`src/rtl/image_scan_reader.sv`:
```
// Image scan reader: walks a ROWS x COLS image ROM in raster order and
// streams the pixels out through a 2-entry buffer with valid/ready flow
// control. The ROM has one cycle of read latency, so an address issued in
// one cycle is captured, with its tags, on the following edge.
//
// state  | meaning
// IDLE   | waiting for start
// SCAN   | issuing ROM addresses as buffer credit allows
// DRAIN  | every address issued, pixels still buffered or in flight
// DONE   | one cycle, done pulse, then back to IDLE
module image_scan_reader #(
  parameter int IMG_ROWS = 240,
  parameter int IMG_COLS = 320
) (
  input  logic        clk,
  input  logic        rst,
  input  logic        start,
  output logic        busy,
  output logic        done,
  output logic [7:0]  rom_row,
  output logic [8:0]  rom_col,
  input  logic [11:0] rom_data,
  output logic [11:0] pix_data,
  output logic [7:0]  pix_row,
  output logic [8:0]  pix_col,
  output logic        pix_eol,
  output logic        pix_last,
  output logic        pix_valid,
  input  logic        pix_ready
);

  localparam logic [7:0] LAST_ROW = 8'(IMG_ROWS - 1);
  localparam logic [8:0] LAST_COL = 9'(IMG_COLS - 1);

  typedef enum logic [1:0] {
    S_IDLE  = 2'd0,
    S_SCAN  = 2'd1,
    S_DRAIN = 2'd2,
    S_DONE  = 2'd3
  } state_t;

  state_t      state_q, state_d;
  logic        busy_q, busy_d;
  logic        done_q, done_d;
  logic [7:0]  row_q, row_d;
  logic [8:0]  col_q, col_d;

  // One read can be outstanding at a time (latency 1, at most one issue per
  // cycle), so a single flag tracks it along with the tags of that read.
  logic        inflight_q, inflight_d;
  logic [7:0]  cap_row_q, cap_row_d;
  logic [8:0]  cap_col_q, cap_col_d;
  logic        cap_eol_q, cap_eol_d;
  logic        cap_last_q, cap_last_d;

  // Two-entry buffer: head drives the pixel outputs directly, tail is the
  // second slot.
  logic [1:0]  occ_q, occ_d;
  logic [11:0] head_data_q, head_data_d, tail_data_q, tail_data_d;
  logic [7:0]  head_row_q, head_row_d, tail_row_q, tail_row_d;
  logic [8:0]  head_col_q, head_col_d, tail_col_q, tail_col_d;
  logic        head_eol_q, head_eol_d, tail_eol_q, tail_eol_d;
  logic        head_last_q, head_last_d, tail_last_q, tail_last_d;

  logic        pop;
  logic        push;
  logic [1:0]  occ_after_pop;
  logic        credit_ok;
  logic        issue;
  logic        at_last_col;
  logic        at_last_row;

  // Handshake, credit check and issue decision.
  always_comb begin
    pop           = (occ_q != 2'd0) && pix_ready;
    push          = inflight_q;
    occ_after_pop = occ_q - {1'b0, pop};
    credit_ok     = ({1'b0, occ_after_pop} + {2'b00, inflight_q}) < 3'd2;
    issue         = (state_q == S_SCAN) && credit_ok;
    at_last_col   = (col_q == LAST_COL);
    at_last_row   = (row_q == LAST_ROW);
  end

  // Next-state for the FSM, the address counters and the in-flight tags.
  always_comb begin
    state_d    = state_q;
    busy_d     = busy_q;
    done_d     = 1'b0;
    row_d      = row_q;
    col_d      = col_q;
    inflight_d = issue;
    cap_row_d  = cap_row_q;
    cap_col_d  = cap_col_q;
    cap_eol_d  = cap_eol_q;
    cap_last_d = cap_last_q;

    if (issue) begin
      cap_row_d  = row_q;
      cap_col_d  = col_q;
      cap_eol_d  = at_last_col;
      cap_last_d = at_last_col && at_last_row;
      if (at_last_col) begin
        col_d = 9'd0;
        row_d = at_last_row ? 8'd0 : row_q + 8'd1;
      end else begin
        col_d = col_q + 9'd1;
      end
    end

    case (state_q)
      S_IDLE: begin
        if (start) begin
          state_d = S_SCAN;
          busy_d  = 1'b1;
          row_d   = 8'd0;
          col_d   = 9'd0;
        end
      end
      S_SCAN: begin
        if (issue && at_last_col && at_last_row) state_d = S_DRAIN;
      end
      S_DRAIN: begin
        if (pop && head_last_q) begin
          state_d = S_DONE;
          busy_d  = 1'b0;
          done_d  = 1'b1;
        end
      end
      S_DONE: begin
        state_d = S_IDLE;
      end
      default: begin
        state_d = S_IDLE;
        busy_d  = 1'b0;
      end
    endcase
  end

  // Buffer update; a simultaneous push and pop keeps occupancy and order.
  always_comb begin
    occ_d       = occ_q;
    head_data_d = head_data_q;
    head_row_d  = head_row_q;
    head_col_d  = head_col_q;
    head_eol_d  = head_eol_q;
    head_last_d = head_last_q;
    tail_data_d = tail_data_q;
    tail_row_d  = tail_row_q;
    tail_col_d  = tail_col_q;
    tail_eol_d  = tail_eol_q;
    tail_last_d = tail_last_q;

    case ({push, pop})
      2'b10: begin
        occ_d = occ_q + 2'd1;
        if (occ_q == 2'd0) begin
          head_data_d = rom_data;
          head_row_d  = cap_row_q;
          head_col_d  = cap_col_q;
          head_eol_d  = cap_eol_q;
          head_last_d = cap_last_q;
        end else begin
          tail_data_d = rom_data;
          tail_row_d  = cap_row_q;
          tail_col_d  = cap_col_q;
          tail_eol_d  = cap_eol_q;
          tail_last_d = cap_last_q;
        end
      end
      2'b01: begin
        occ_d       = occ_q - 2'd1;
        head_data_d = tail_data_q;
        head_row_d  = tail_row_q;
        head_col_d  = tail_col_q;
        head_eol_d  = tail_eol_q;
        head_last_d = tail_last_q;
      end
      2'b11: begin
        if (occ_q == 2'd1) begin
          head_data_d = rom_data;
          head_row_d  = cap_row_q;
          head_col_d  = cap_col_q;
          head_eol_d  = cap_eol_q;
          head_last_d = cap_last_q;
        end else begin
          head_data_d = tail_data_q;
          head_row_d  = tail_row_q;
          head_col_d  = tail_col_q;
          head_eol_d  = tail_eol_q;
          head_last_d = tail_last_q;
          tail_data_d = rom_data;
          tail_row_d  = cap_row_q;
          tail_col_d  = cap_col_q;
          tail_eol_d  = cap_eol_q;
          tail_last_d = cap_last_q;
        end
      end
      default: begin
      end
    endcase
  end

  // All state registers; reset abandons any frame in progress.
  always_ff @(posedge clk or posedge rst) begin
    if (rst) begin
      state_q     <= S_IDLE;
      busy_q      <= 1'b0;
      done_q      <= 1'b0;
      row_q       <= 8'd0;
      col_q       <= 9'd0;
      inflight_q  <= 1'b0;
      cap_row_q   <= 8'd0;
      cap_col_q   <= 9'd0;
      cap_eol_q   <= 1'b0;
      cap_last_q  <= 1'b0;
      occ_q       <= 2'd0;
      head_data_q <= 12'd0;
      head_row_q  <= 8'd0;
      head_col_q  <= 9'd0;
      head_eol_q  <= 1'b0;
      head_last_q <= 1'b0;
      tail_data_q <= 12'd0;
      tail_row_q  <= 8'd0;
      tail_col_q  <= 9'd0;
      tail_eol_q  <= 1'b0;
      tail_last_q <= 1'b0;
    end else begin
      state_q     <= state_d;
      busy_q      <= busy_d;
      done_q      <= done_d;
      row_q       <= row_d;
      col_q       <= col_d;
      inflight_q  <= inflight_d;
      cap_row_q   <= cap_row_d;
      cap_col_q   <= cap_col_d;
      cap_eol_q   <= cap_eol_d;
      cap_last_q  <= cap_last_d;
      occ_q       <= occ_d;
      head_data_q <= head_data_d;
      head_row_q  <= head_row_d;
      head_col_q  <= head_col_d;
      head_eol_q  <= head_eol_d;
      head_last_q <= head_last_d;
      tail_data_q <= tail_data_d;
      tail_row_q  <= tail_row_d;
      tail_col_q  <= tail_col_d;
      tail_eol_q  <= tail_eol_d;
      tail_last_q <= tail_last_d;
    end
  end

  assign busy      = busy_q;
  assign done      = done_q;
  assign rom_row   = row_q;
  assign rom_col   = col_q;
  assign pix_valid = (occ_q != 2'd0);
  assign pix_data  = head_data_q;
  assign pix_row   = head_row_q;
  assign pix_col   = head_col_q;
  assign pix_eol   = head_eol_q;
  assign pix_last  = head_last_q;

endmodule

```
`config.mk`:
```
export PLATFORM = asap7
export DESIGN_NAME = image_scan_reader
export DESIGN_NICKNAME = d
export VERILOG_FILES = /design/src/rtl/image_scan_reader.sv
export SDC_FILE = /design/constraint.sdc
export NUM_CORES = 1
export LEC_CHECK = 0
export ABC_CLOCK_PERIOD_IN_PS = 452
export BUFFER_PORTS_ARGS = -buffer_cell BUFx2_ASAP7_75t_R
export CAP_MARGIN = 20
export CELL_PAD_IN_SITES_DETAIL_PLACEMENT = 1
export CELL_PAD_IN_SITES_GLOBAL_PLACEMENT = 2
export CORE_MARGIN = 1
export CORE_UTILIZATION = 44
export CORNER = BC
export CTS_CLUSTER_SIZE = 30
export DETAILED_ROUTE_END_ITERATION = 8
export PLACE_DENSITY_LB_ADDON = 0.1
export SLEW_MARGIN = 0
export SYNTH_ARGS = -nofsm -noshare
export SYNTH_HDL_FRONTEND = slang
export SYNTH_SLANG_ARGS = --single-unit
```
`constraint.sdc`:
```
# times in ps, capacitances in fF
create_clock -name clk -period 452 [get_ports clk]
set_input_delay 0 -clock clk [delete_from_list [all_inputs] [get_ports clk]]
set_output_delay 0 -clock clk [all_outputs]
set_load 1 [all_outputs]
```
==> Word-level counts from Yosys, hierarchy flattened <==
Index checks and enable logic that the tools add are counted.
{ "op_classes": {"n_addsub": 6, "n_lt_le_gt_ge": 1, "eq_ne": 15, "n_mux": 49, "n_reduce_logical": 17} }
{ "ops": {"columns": ["op", "n"], "rows": [
  ["two-way mux 8 bit", 9],
  ["two-way mux 9 bit", 8],
  ["two-way mux 12 bit", 4],
  ["one-hot mux 12 bit (3 select lines)", 1],
  ["one-hot mux 9 bit (3 select lines)", 1],
  ["one-hot mux 12 bit (2 select lines)", 1],
  ["one-hot mux 8 bit (3 select lines)", 1],
  ["one-hot mux 9 bit (2 select lines)", 1],
  ["one-hot mux 8 bit (2 select lines)", 1],
  ["two-way mux 1 bit", 12],
  ["inequality test 2 bit (second input constant)", 5],
  ["adder 9 x 1 -> 9 bit (second input constant)", 1],
  ["equality test 9 bit (second input constant)", 1],
  ["AND reduction 3 bit", 3],
  ["adder 8 x 1 -> 8 bit (second input constant)", 1],
  ["equality test 2 bit (second input constant)", 4],
  ["equality test 8 bit (second input constant)", 1],
  ["one-hot mux 2 bit (4 select lines)", 1],
  ["nonzero test 2 bit", 4],
  ["equality test 2 x 1 -> 1 bit (second input constant)", 3],
  ["logical AND 1 bit", 6],
  ["two-way mux 2 bit", 3],
  ["one-hot mux 1 bit (2 select lines)", 3],
  ["one-hot mux 1 bit (3 select lines)", 2],
  ["other kinds (10)", 11]
]} }
{ "totals": {"reg_bits": 105, "input_bits": 16, "out_inout_bits": 51, "word_cells": 109} }

==> Logic depth before layout (Yosys ltp) <==
Gate-level depths: netlist of run 1.
{ "depth": {"depth_word": 10, "depth_mapped": 7, "mapped_depth_nobuf": 6} }

==> Worst setup path before layout of run 1 <==
No wires, ideal clock.
{ "synth_path": {"path_kind": "reg2reg", "from": "register col_q[0], in the netlist rom_col[0]", "to": "register row_q[6], in the netlist rom_row[6]", "setup_ps": 15.2, "arrival_time_ps": 180.8, "required_time_ps": 436.8, "slack_ps": 256.0, "path_stages_with_launch": 6, "path_buffers": 1, "synth_period_minus_slack_ps": 196.0, "cell_sequence": "DFFASRHQNx1 OR5x1 OR4x1 BUFx6f OR5x1 AOI21x1"} }
{ "synth_via": {"elab_chain_cells": 5} }
{ "synth_rtl": {"columns": ["element", "line", "text"], "rows": [
  ["from (decl)", "46", "logic [8:0] col_q, col_d;"],
  ["from (signal assigned)", "232", "col_q <= col_d;"],
  ["equality test 9 bit (*)", "80", "at_last_col = (col_q == LAST_COL);"],
  ["two-way mux 8 bit (*)", "102", "if (at_last_col) begin"],
  ["two-way mux 8 bit (*)", "97", "if (issue) begin"],
  ["two-way mux 8 bit", "112", "if (start) begin"],
  ["two-way mux 8 bit (*)", "110", "case (state_q)"],
  ["net row_d[6]", "45", "logic [7:0] row_q, row_d;"],
  ["to (signal assigned)", "231", "row_q <= row_d;"],
  ["to (decl)", "45", null]
]} }
The timed path passes the listed nets; every way through them passes the cells marked *.
A chain may end at the register's enable or synchronous reset.

==> Worst setup path after layout of run 1 <==
{ "layout_path": {"from": "register inflight_q", "to": "register head_col_q[6], in the netlist pix_col[6]"} }
{ "layout_via": {"elab_chain_cells": 3, "elab_cells_between_ends": 7, "cone_classes": "eq/ne (4); mux (1); reduce/logical (2)"} }
{ "layout_rtl": {"columns": ["element", "line", "text"], "rows": [
  ["from (decl)", "50", "logic inflight_q, inflight_d;"],
  ["from (signal assigned)", "233", "inflight_q <= inflight_d;"],
  ["equality test 2 bit or equality test 2 x 1 -> 1 bit (tied branches)", "153", "case ({push, pop})"],
  ["inequality test 2 bit (no line) or nonzero test 3 bit (tied branches)", null, null],
  ["AND reduction 2 bit (no line)", null, null],
  ["to (signal assigned)", "241", "head_col_q <= head_col_d;"],
  ["to (decl)", "61", "logic [8:0] head_col_q, head_col_d, tail_col_q, tail_col_d;"]
]} }
Several ways; a longest one is shown, not always the timed one.

==> results of run 1 <==
[report_power, final]
group / switching [mW] / internal, mW / total [mW]
clock network: 0.112 / 0.0967 / 0.209
logic: 0.453 / 0.405 / 0.858
registers: 0.117 / 0.554 / 0.671
[metrics by stage]
stage | area [sq um] | cells | utilization [%] | setup WS [ps] | hold slack, ps
after global routing | 89.2 | 777 | 52.7 | 146 | 1.41
after global placement | 85.4 | 735 | 50.4 | 162 | 32.7
final | 89.2 | 777 | 52.7 | 155 | 3.00
after CTS | 89.2 | 777 | 52.7 | 159 | 1.08
after floorplan | 80.6 | 607 | - | 256 | 19.4
after detailed placement | 85.4 | 735 | 50.4 | 163 | 32.5
[placed cells by master, fill, tap and decap left out]
master,count
AND2x2,7
AND3x1,49
AND5x1,2
AO21x1,52
AO21x2,2
AO31x2,1
AOI211x1,19
AOI21x1,26
BUFx12,1
BUFx2,94
BUFx3,2
BUFx4,9
BUFx6f,1
BUFx8,3
DFFASRHQNx1,105
INVx1,65
INVx2,4
INVx4,1
NAND2x1,22
NAND2x2,2
NOR2x1,6
OA211x2,15
OA21x2,37
OAI21x1,9
OR2x2,4
OR3x1,23
OR4x1,4
OR4x2,2
OR5x1,5
TIEHIx1,105
XNOR2x1,1
XNOR2x2,2
XOR2x2,1
[worst max-delay path: cells and delay by family (launching register included)]
kind / cells / cell delay (ps)
flip-flops: 1 / 87
AO/OA/AOI/OAI: 3 / 76
buffers and inverters: 1 / 26
AND/OR/NAND/NOR: 1 / 97
[state kept, by name, indices dropped and copies added (netlist names), 2 cells and up]
register and flops:
cap_col_q 9, cap_row_q 8, occ_q 2, pix_col 9
pix_data 12, pix_row 8, rom_col 9, rom_row 8
state_q 2, tail_col_q 9, tail_data_q 12, tail_row_q 8
[final cells by class]
| cell class | count | area (sq um) |
|---|---|---|
| Clock buffer | 14 | 1.75 |
| Inverter | 69 | 3.08 |
| Tie cell | 105 | 4.59 |
| Timing Repair Buffer | 96 | 7.10 |
| Tap cell | 96 | 2.80 |
| Multi-Input combinational cell | 291 | 30.0 |
| Clock inverter | 1 | 0.0875 |
| Fill cell | 1166 | 80.1 |
| Sequential cell | 105 | 39.8 |
[kinds of logic (layout without fill, tap and decap cells)]
group	count (synthesis)	count (layout)
AOI/OAI and AO/OA	161	161
xor gates and xnor gates	4	4
buffers and inverters	106	180
DFF	105	105
other	1	105
and+or+nand+nor	126	126
[worst max path at each step]
stage	end	from	depth (start not counted)	slack, ps
after floorplan	rom_row[6]$_DFF_PP0_	rom_col[0]$_DFF_PP0_	5	256
after global placement	pix_row[1]$_DFFE_PP0P_	inflight_q$_DFF_PP0_	5	162
after detailed placement	pix_row[1]$_DFFE_PP0P_	inflight_q$_DFF_PP0_	5	163
after CTS	pix_col[6]$_DFFE_PP0P_	inflight_q$_DFF_PP0_	5	159
after global routing	pix_col[4]$_DFFE_PP0P_	inflight_q$_DFF_PP0_	5	146
final	pix_col[6]$_DFFE_PP0P_	inflight_q$_DFF_PP0_	5	155
[routing by layer]
| metal | up-vias | track usage [%] | part of all wire (%) |
|---|---|---|---|
| M1 | 1947 | - | - |
| M2 | 3072 | 21.6 | 41 |
| M3 | 261 | 17.4 | 49 |
| M4 | 41 | 2.02 | 7.8 |
| M5 | 0 | 2.24 | 2.2 |
| M6 | 0 | 0 | 0 |
| M7 | - | 0 | 0 |
==> metrics.txt, run 1 <==
status=complete, no violations; Clock Latency Late Sink=around 50 ps; sequential fraction of the synthesis area=a little over half; distinct cell type count after synthesis=29; final hold violations=0; # rows=48; Synth top area share=a little over half; chip height=~15 um; first-pass GRT wire length=between 2000 and 3000 um; slowest CP cell=NAND2x1; # diodes=0; Area contributors post-synth=DFFASRHQNx1 52%, AO21x1 6.0%, AND3x1 5.6%, OA21x2 5.0%, AOI211x1 4.4%; final setup vio count=0; CTS Buffer Depth=2; cells on worst reg2reg path=5; Mean Syn Cell Area=0.151 sq um; total congestion overflow=0; # port buffers=between 60 and 70; Area Growth Syn to Fin=17.4%; M2 WL=approximately 660 um; critical path type=reg -> reg; crit-path max FO=31; post-CTS setup buffer count=0; Via density=6.85; Root Buffer=BUFx4; via count=roughly 5300; CP required=roughly 500 ps; Startpoint Class=register; Fmax=roughly 3.4 GHz; Detailed Route Iter0 Violations=107; M3 wire length=approximately 780 um; Core ar.=approximately 170 sq um; Final ANT Viol Nets=0; crit end category=register; Post-Syn Instances=a little over 500; CTS resizes=0; Starting Density=between 40% and 50%; H-tree level count=3; DP HPWL=between 1000 and 1500 um; DRT Wirelength=approximately 1600 um; CP peak stage delay=a little under 100 ps; Reg2Reg Setup Slack=roughly 150 ps; RePlAce Congestion=around 0.53; CP cell instances=INVx1, OAI21x1, NAND2x1, AOI211x1, AO21x1; Clock transition at path regs=about 22 ps; Top FF cell, synth=DFFASRHQNx1; post-route minimum period=approximately 300 ps; WL/cell=2.07 um; main combinational cell family by area after synthesis=compound AO/OA/AOI/OAI gates; pwr dens=just under 20000 mW/mm^2; flop and latch count out of synthesis=about 110; Worst Skew=around 3.5 ps; simple-gate share of the synthesized area=between 10% and 20%; fin. max-slew vios=0; pin count of the biggest net entering global routing=between 60 and 70; YS warnings=1; Worst Hold Depth=5; share of cells above drive strength 1=around 28%; nets=around 690; Die Area=229 sq um; hold path endpoint=tail_data_q[11]$_DFFE_PP0P_; CTS Hold Buffers Added=27; WL M4=about 130 um; xor/xnor share of the synthesized area=less than 1%; post-synthesis cell area=~76 sq um; area leader, netlist=DFFASRHQNx1; Slew HR=about 30%; total CTS buffers=9; synth cell count leaders=105 x DFFASRHQNx1, 66 x INVx1, 52 x AO21x1, 49 x AND3x1, 37 x OA21x2; CTS Sinks=about 110; RR Endpoint=pix_col[6]$_DFFE_PP0P_; hold path start=rom_data[11]; fin crit share=65.8%; count of max-cap constraint violations=0; most numerous cell in the Yosys netlist=DFFASRHQNx1; CTS tree=built; ys async rst share=100%; Static Leak=around 38 nW; Adder-Cell Fraction of Synth Area=0%; Hold Path Class=in -> reg; Die Wd=around 15 um; Design Power=between 1.5 and 2 mW; vias in the first global route=between 5000 and 6000; I/O Pins=67; Total GRT Usage=8.81%; R2R Path Start=inflight_q$_DFF_PP0_; setup_tns=0 ps; DRC violations left=0; post-synthesis compound-gate area fraction=a little under a quarter; DRT Pass-1 Iters=3; RSZ-0062 raised after global routing=no; CP arrival=between 300 and 400 ps; VDD IR max=between 0.004 and 0.005 V; Slew @ Worst Pin=roughly 220 ps
Note: power is estimated with default switching activity, not from simulation.
==> inputs of run 2 (changes only) <==
Settings changed: ABC_CLOCK_PERIOD_IN_PS 452 to 270, CORE_UTILIZATION 44 to 37.
Clock period 452 ps to 270 ps, I/O delays scaled along.
==> run 2 against run 1 <==
  * Worst hold slack better by 0.59 ps
  * Clock power up 73%
  * Total power up 70%
  * Worst setup slack worse by 120 ps
  * Critical endpoint is now pix_row[5]$_DFFE_PP0P_
==> metrics.txt, run 2 (synthesis gave the netlist of run 1 again) <==
status=complete, no violations (unchanged); pwr dens=32400 mW/mm^2 (was 19500 mW/mm^2); slowest CP cell=DFFASRHQNx1 (was NAND2x1); VDD IR max=0.00666 V (was 0.00438 V); final hold violations=0 (unchanged); gr busiest metal=M2 (unchanged); DP HPWL=1180 um (was 1060 um); CP cell instances=NAND2x2, NAND2x1, OA21x2, BUFx6f, AOI211x1, AO21x1 (was INVx1, OAI21x1, NAND2x1, AOI211x1, AO21x1); M3 wire length=805 um (was 781 um); final setup vio count=0 (unchanged); Startpoint Class=register (unchanged); Via density=6.77 (was 6.85); FF+latch area=39.8 sq um (unchanged); Starting Density=37.9% (was 44.9%); total congestion overflow=0 (unchanged); grt M2 use=19.2% (was 21.6%); DP Worst Slack=44.9 ps (was 163 ps); CP required=307 ps (was 497 ps); cells on worst reg2reg path=6 (was 5); CP peak stage delay=71 ps (was 97 ps); Total GRT Usage=7.90% (was 8.81%); Worst Skew=3.37 ps (was 3.54 ps); Area Growth Syn to Fin=19.8% (was 17.4%); critical path type=reg -> reg (unchanged); post-CTS setup buffer count=0 (unchanged); via count=5441 (was 5321); Layout Utilization=45.4% (was 52.7%); pin count of the biggest net entering global routing=45 (was 65); DRC violations left=0 (unchanged); Die Wd=16.3 um (was 15.1 um); worst setup margin=39.2 ps (was 155 ps); fin crit share=85.5% (was 65.8%); Static Leak=39.7 nW (was 38.3 nW); H-tree level count=3 (unchanged); DRT Wirelength=1700 um (was 1610 um); dpl cell area=86.7 sq um (was 85.4 sq um); WL M4=106 um (was 126 um); # rows=52 (was 48); # port buffers=66 (unchanged); # diodes=0 (unchanged); CTS Sinks=105 (unchanged); Die Area=267 sq um (was 229 sq um); Detailed Route Iter0 Violations=162 (was 107); Fmax=4.33 GHz (was 3.36 GHz); vias in the first global route=5059 (was 5048); nets=711 (was 693); total CTS buffers=9 (unchanged); placed insts=753 (was 735); Root Buffer=BUFx4 (unchanged); DRT Pass-1 Iters=4 (was 3); RSZ-0062 raised after global routing=no (unchanged); WHS=3.59 ps (was 3.00 ps); Slew HR=52.3% (was 29.9%); WL/cell=2.12 um (was 2.07 um); number of fill cells=1270 (was 1166); I/O Pins=67 (unchanged); Slew @ Worst Pin=153 ps (was 224 ps); Clock transition at path regs=22 ps (about the same); CP arrival=268 ps (was 342 ps); Final ANT Viol Nets=0 (unchanged); first-pass GRT wire length=2680 um (was 2620 um); Core ar.=201 sq um (was 169 sq um); most frequent cells in the layout=105 x DFFASRHQNx1, 105 x TIEHIx1, 101 x BUFx2 (was 105 x DFFASRHQNx1, 105 x TIEHIx1, 94 x BUFx2); crit end category=register (unchanged); chip height=16.3 um (was 15.1 um); Worst Hold Depth=5 (unchanged); Final Non-Filler Cells=804 (was 777); setup_tns=0 ps (unchanged); Design Area, Final=91.1 sq um (was 89.2 sq um); share of cells above drive strength 1=29.6% (was 27.6%); CTS Buffer Depth=2 (unchanged); CTS tree=built (unchanged); Hold Path Class=in -> reg (unchanged); Multi-input gate area=30.0 sq um (unchanged); Design Power=2.95 mW (was 1.74 mW); M2 WL=749 um (was 663 um); crit-path max FO=22 (was 31); GR M3 Demand/Resource=15.4% (was 17.4%); post-route minimum period=231 ps (was 297 ps); M4 Resource Use GR=1.96% (was 2.02%); fin. max-slew vios=0 (unchanged); RePlAce Congestion=0.551 (was 0.531); count of max-cap constraint violations=0 (unchanged); Clock Latency Late Sink=50 ps (about the same)
-- run 2: path summary, 6_finish.rpt --
check                                          start                          to  slack, ps
worst max-delay path            occ_q[1]$_DFFE_PP0P_      pix_row[5]$_DFFE_PP0P_         39
min in group asynchronous                        rst      pix_col[4]$_DFFE_PP0P_          7
worst min-delay path                     rom_data[5]  tail_data_q[5]$_DFFE_PP0P_          4
max in group asynchronous                        rst      pix_row[2]$_DFFE_PP0P_        176
worst max register to register  occ_q[1]$_DFFE_PP0P_      pix_row[5]$_DFFE_PP0P_         39
worst min register to register      busy$_DFFE_PP0P_            busy$_DFFE_PP0P_         39
-- run 2: report_power, final --
group / switching (mW) / total (mW) / internal (mW) / leakage, nW
sequential: 0.181 / 1.11 / 0.927 / 12.0
combinational: 0.785 / 1.48 / 0.694 / 26.1
clock: 0.200 / 0.362 / 0.162 / 1.55
total: 1.17 / 2.95 / 1.78 / 39.7
-- run 2: layout make-up --
| class | instances | area share (%) |
|---|---|---|
| clock buffer | 13 | 1.84 |
| clock inverter | 3 | 0.272 |
| inverter | 69 | 3.38 |
| multi-input combinational | 291 | 33.0 |
| sequential | 105 | 43.7 |
| tap | 104 | 3.33 |
| tie | 105 | 5.04 |
| timing repair buffer | 114 | 9.52 |
-- run 2: routing by layer --
metal  part of all wire [%]  vias to the layer above
M1                        -                     1983
M5                      2.4                        0
M7                        0                        -
M6                        0                        0
M4                      6.2                       45
M3                       47                      210
M2                       44                     3203
-- run 2: repair_timing --
action | in CTS | in global routing
resized for setup | 0 | 0
endpoints found under the hold margin | 70 | 1
hold buffers | 34 | 1
-- run 2: critical path, delay by kind of cell, from the launching register on --
family | cells | cell delay (ps)
AND/OR/NAND/NOR | 2 | 44
AO/OA/AOI/OAI | 3 | 66
flip-flops | 1 | 71
buffers and inverters | 1 | 29
==> inputs of run 3 (changes only) <==
Settings changed: RECOVER_POWER from default to 25, REMOVE_ABC_BUFFERS from default to 1.
==> run 3 against run 2 <==
  * Critical path depth did not move
  * Total power barely moved
  * Non-clock buffer count rose by 1
  * Clock skew rose by 0.30 ps
  * Register-to-register slack improved by 7 ps
  * Critical path type unchanged
  * Critical endpoint is now pix_col[2]$_DFFE_PP0P_
  * Clock-buffer cell count did not move
  * First-iteration DRC count fell by 25%
==> metrics.txt, run 3 (synthesis gave the netlist of run 1 again) <==
critical path type=reg -> reg (unchanged); CTS Buffer Depth=2 (unchanged); Clock transition at path regs=23 ps (was 22 ps); H-tree level count=3 (unchanged); RePlAce Congestion=0.537 (was 0.551); count of max-cap constraint violations=0 (unchanged); fin. max-slew vios=0 (unchanged); # diodes=0 (unchanged); WL/cell=2.21 um (was 2.12 um); VDD IR max=0.00700 V (was 0.00666 V); CP required=307 ps (about the same); most frequent cells in the layout=105 x DFFASRHQNx1, 105 x TIEHIx1, 105 x BUFx2 (was 105 x DFFASRHQNx1, 105 x TIEHIx1, 101 x BUFx2); Slew @ Worst Pin=132 ps (was 153 ps); Design Power=2.95 mW (about the same); fin crit share=83.0% (was 85.5%); Root Buffer=BUFx4 (unchanged); RSZ-0062 raised after global routing=no (unchanged); first-pass GRT wire length=2810 um (was 2680 um); status=complete, no violations (unchanged); Core ar.=201 sq um (unchanged); Design Area, Final=91.1 sq um (about the same); Reg2Reg Setup Slack=46 ps (was 39 ps); dpl cell area=86.8 sq um (was 86.7 sq um); Hold Path Class=in -> reg (unchanged); Static Leak=39.5 nW (was 39.7 nW); final hold violations=0 (unchanged); CP peak stage delay=72 ps (was 71 ps); DP HPWL=1210 um (was 1180 um); total congestion overflow=0 (unchanged); crit-path max FO=47 (was 22); Via density=6.74 (was 6.77); nets=712 (was 711); pin count of the biggest net entering global routing=48 (was 45); Layout Utilization=45.3% (was 45.4%); number of fill cells=1304 (was 1270); # port buffers=66 (unchanged); Die Area=267 sq um (unchanged); Total GRT Usage=8.32% (was 7.90%); CP cell instances=NAND2x2, NAND2x1, OA21x2, BUFx6f, AOI211x1, AO21x1 (unchanged); crit end category=register (unchanged); DRT Pass-1 Iters=3 (was 4); Slew HR=58.6% (was 52.3%); Final ANT Viol Nets=0 (unchanged); Worst Skew=3.67 ps (was 3.37 ps); vias in the first global route=5324 (was 5059); Detailed Route Iter0 Violations=121 (was 162); I/O Pins=67 (unchanged); CP arrival=261 ps (was 268 ps); total CTS buffers=9 (unchanged); Startpoint Class=register (unchanged); pwr dens=32400 mW/mm^2 (about the same); CTS Sinks=105 (unchanged); Area Growth Syn to Fin=19.8% (about the same); # rows=52 (unchanged); post-route minimum period=224 ps (was 231 ps); via count=5428 (was 5441); DRT Wirelength=1780 um (was 1700 um); Starting Density=37.9% (unchanged); Die Wd=16.3 um (unchanged); Clock Latency Late Sink=50 ps (about the same); chip height=16.3 um (unchanged); final setup vio count=0 (unchanged); DRC violations left=0 (unchanged); CTS tree=built (unchanged); share of cells above drive strength 1=29.5% (was 29.6%); Fmax=4.46 GHz (was 4.33 GHz); setup_tns=0 ps (unchanged); slowest CP cell=DFFASRHQNx1 (unchanged); CTS resizes=0 (unchanged)
## run 3: changes by cell type in the layout (fill, tap and decap cells not counted), sizes merged
cell / before / now
BUF: 127 / 128
## run 3: routing by layer
layer | wire [um] | GRT usage (%) | share of wire, % | vias to the layer above
M6 | 0 | 0 | 0 | 0
M2 | 739 | 19.8 | 42 | 3193
M1 | - | - | - | 1987
M3 | 902 | 16.9 | 51 | 205
M4 | 94 | 1.93 | 5.3 | 43
M5 | 43 | 1.95 | 2.4 | 0
M7 | 0 | 0 | 0 | -
## run 3: report_power, final
part | switching [mW] | internal, mW | total, mW
Clock | 0.201 | 0.151 | 0.352
Sequential | 0.185 | 0.927 | 1.11
Combinational | 0.790 | 0.695 | 1.49
## run 3: what timing repair did
item | 4_1_cts | 5_1_grt
endpoints found under the hold margin | 66 | 2
hold buffers | 34 | 2
setup buffers | 0 | 0
## run 3: worst paths after layout
path                                      startpoint                     end  cells after the start
worst min register to register      busy$_DFFE_PP0P_        busy$_DFFE_PP0P_                      1
worst max-delay path            occ_q[1]$_DFFE_PP0P_  pix_col[2]$_DFFE_PP0P_                      6
worst max register to register  occ_q[1]$_DFFE_PP0P_  pix_col[2]$_DFFE_PP0P_                      6
worst min-delay path                           start        busy$_DFFE_PP0P_                      5
min in group asynchronous                        rst  pix_col[0]$_DFFE_PP0P_                      7
max in group asynchronous                        rst  state_q[0]$_DFFE_PP0P_                      8
## run 3: cell type report
cell class	instances	area, sq um	share of cell area (%)
Sequential cell	105	39.8	43.7
Multi-Input combinational cell	291	30.0	33.0
Timing Repair Buffer	115	8.72	9.57
Tie cell	105	4.59	5.04
Inverter	69	3.06	3.36
Tap cell	104	3.03	3.33
Clock buffer	13	1.57	1.73
Clock inverter	3	0.262	0.288
## run 3: through the flow
step / hold slack, ps / worst slack [ps] / std cells
after floorplan: 8.63 / -114 / 570
final: 2.43 / 45.8 / 805
after CTS: 0.625 / 46.3 / 803
after global routing: 0.330 / 37.2 / 805
after global placement: 26.5 / 51.8 / 753
after detailed placement: 26.8 / 48.4 / 753
## run 3: worst max-delay path: cells and delay by family (launching register included)
family	cells	cell delay, ps
compound gates	3	54
buf+inv	1	31
flops	1	72
simple gates	2	45
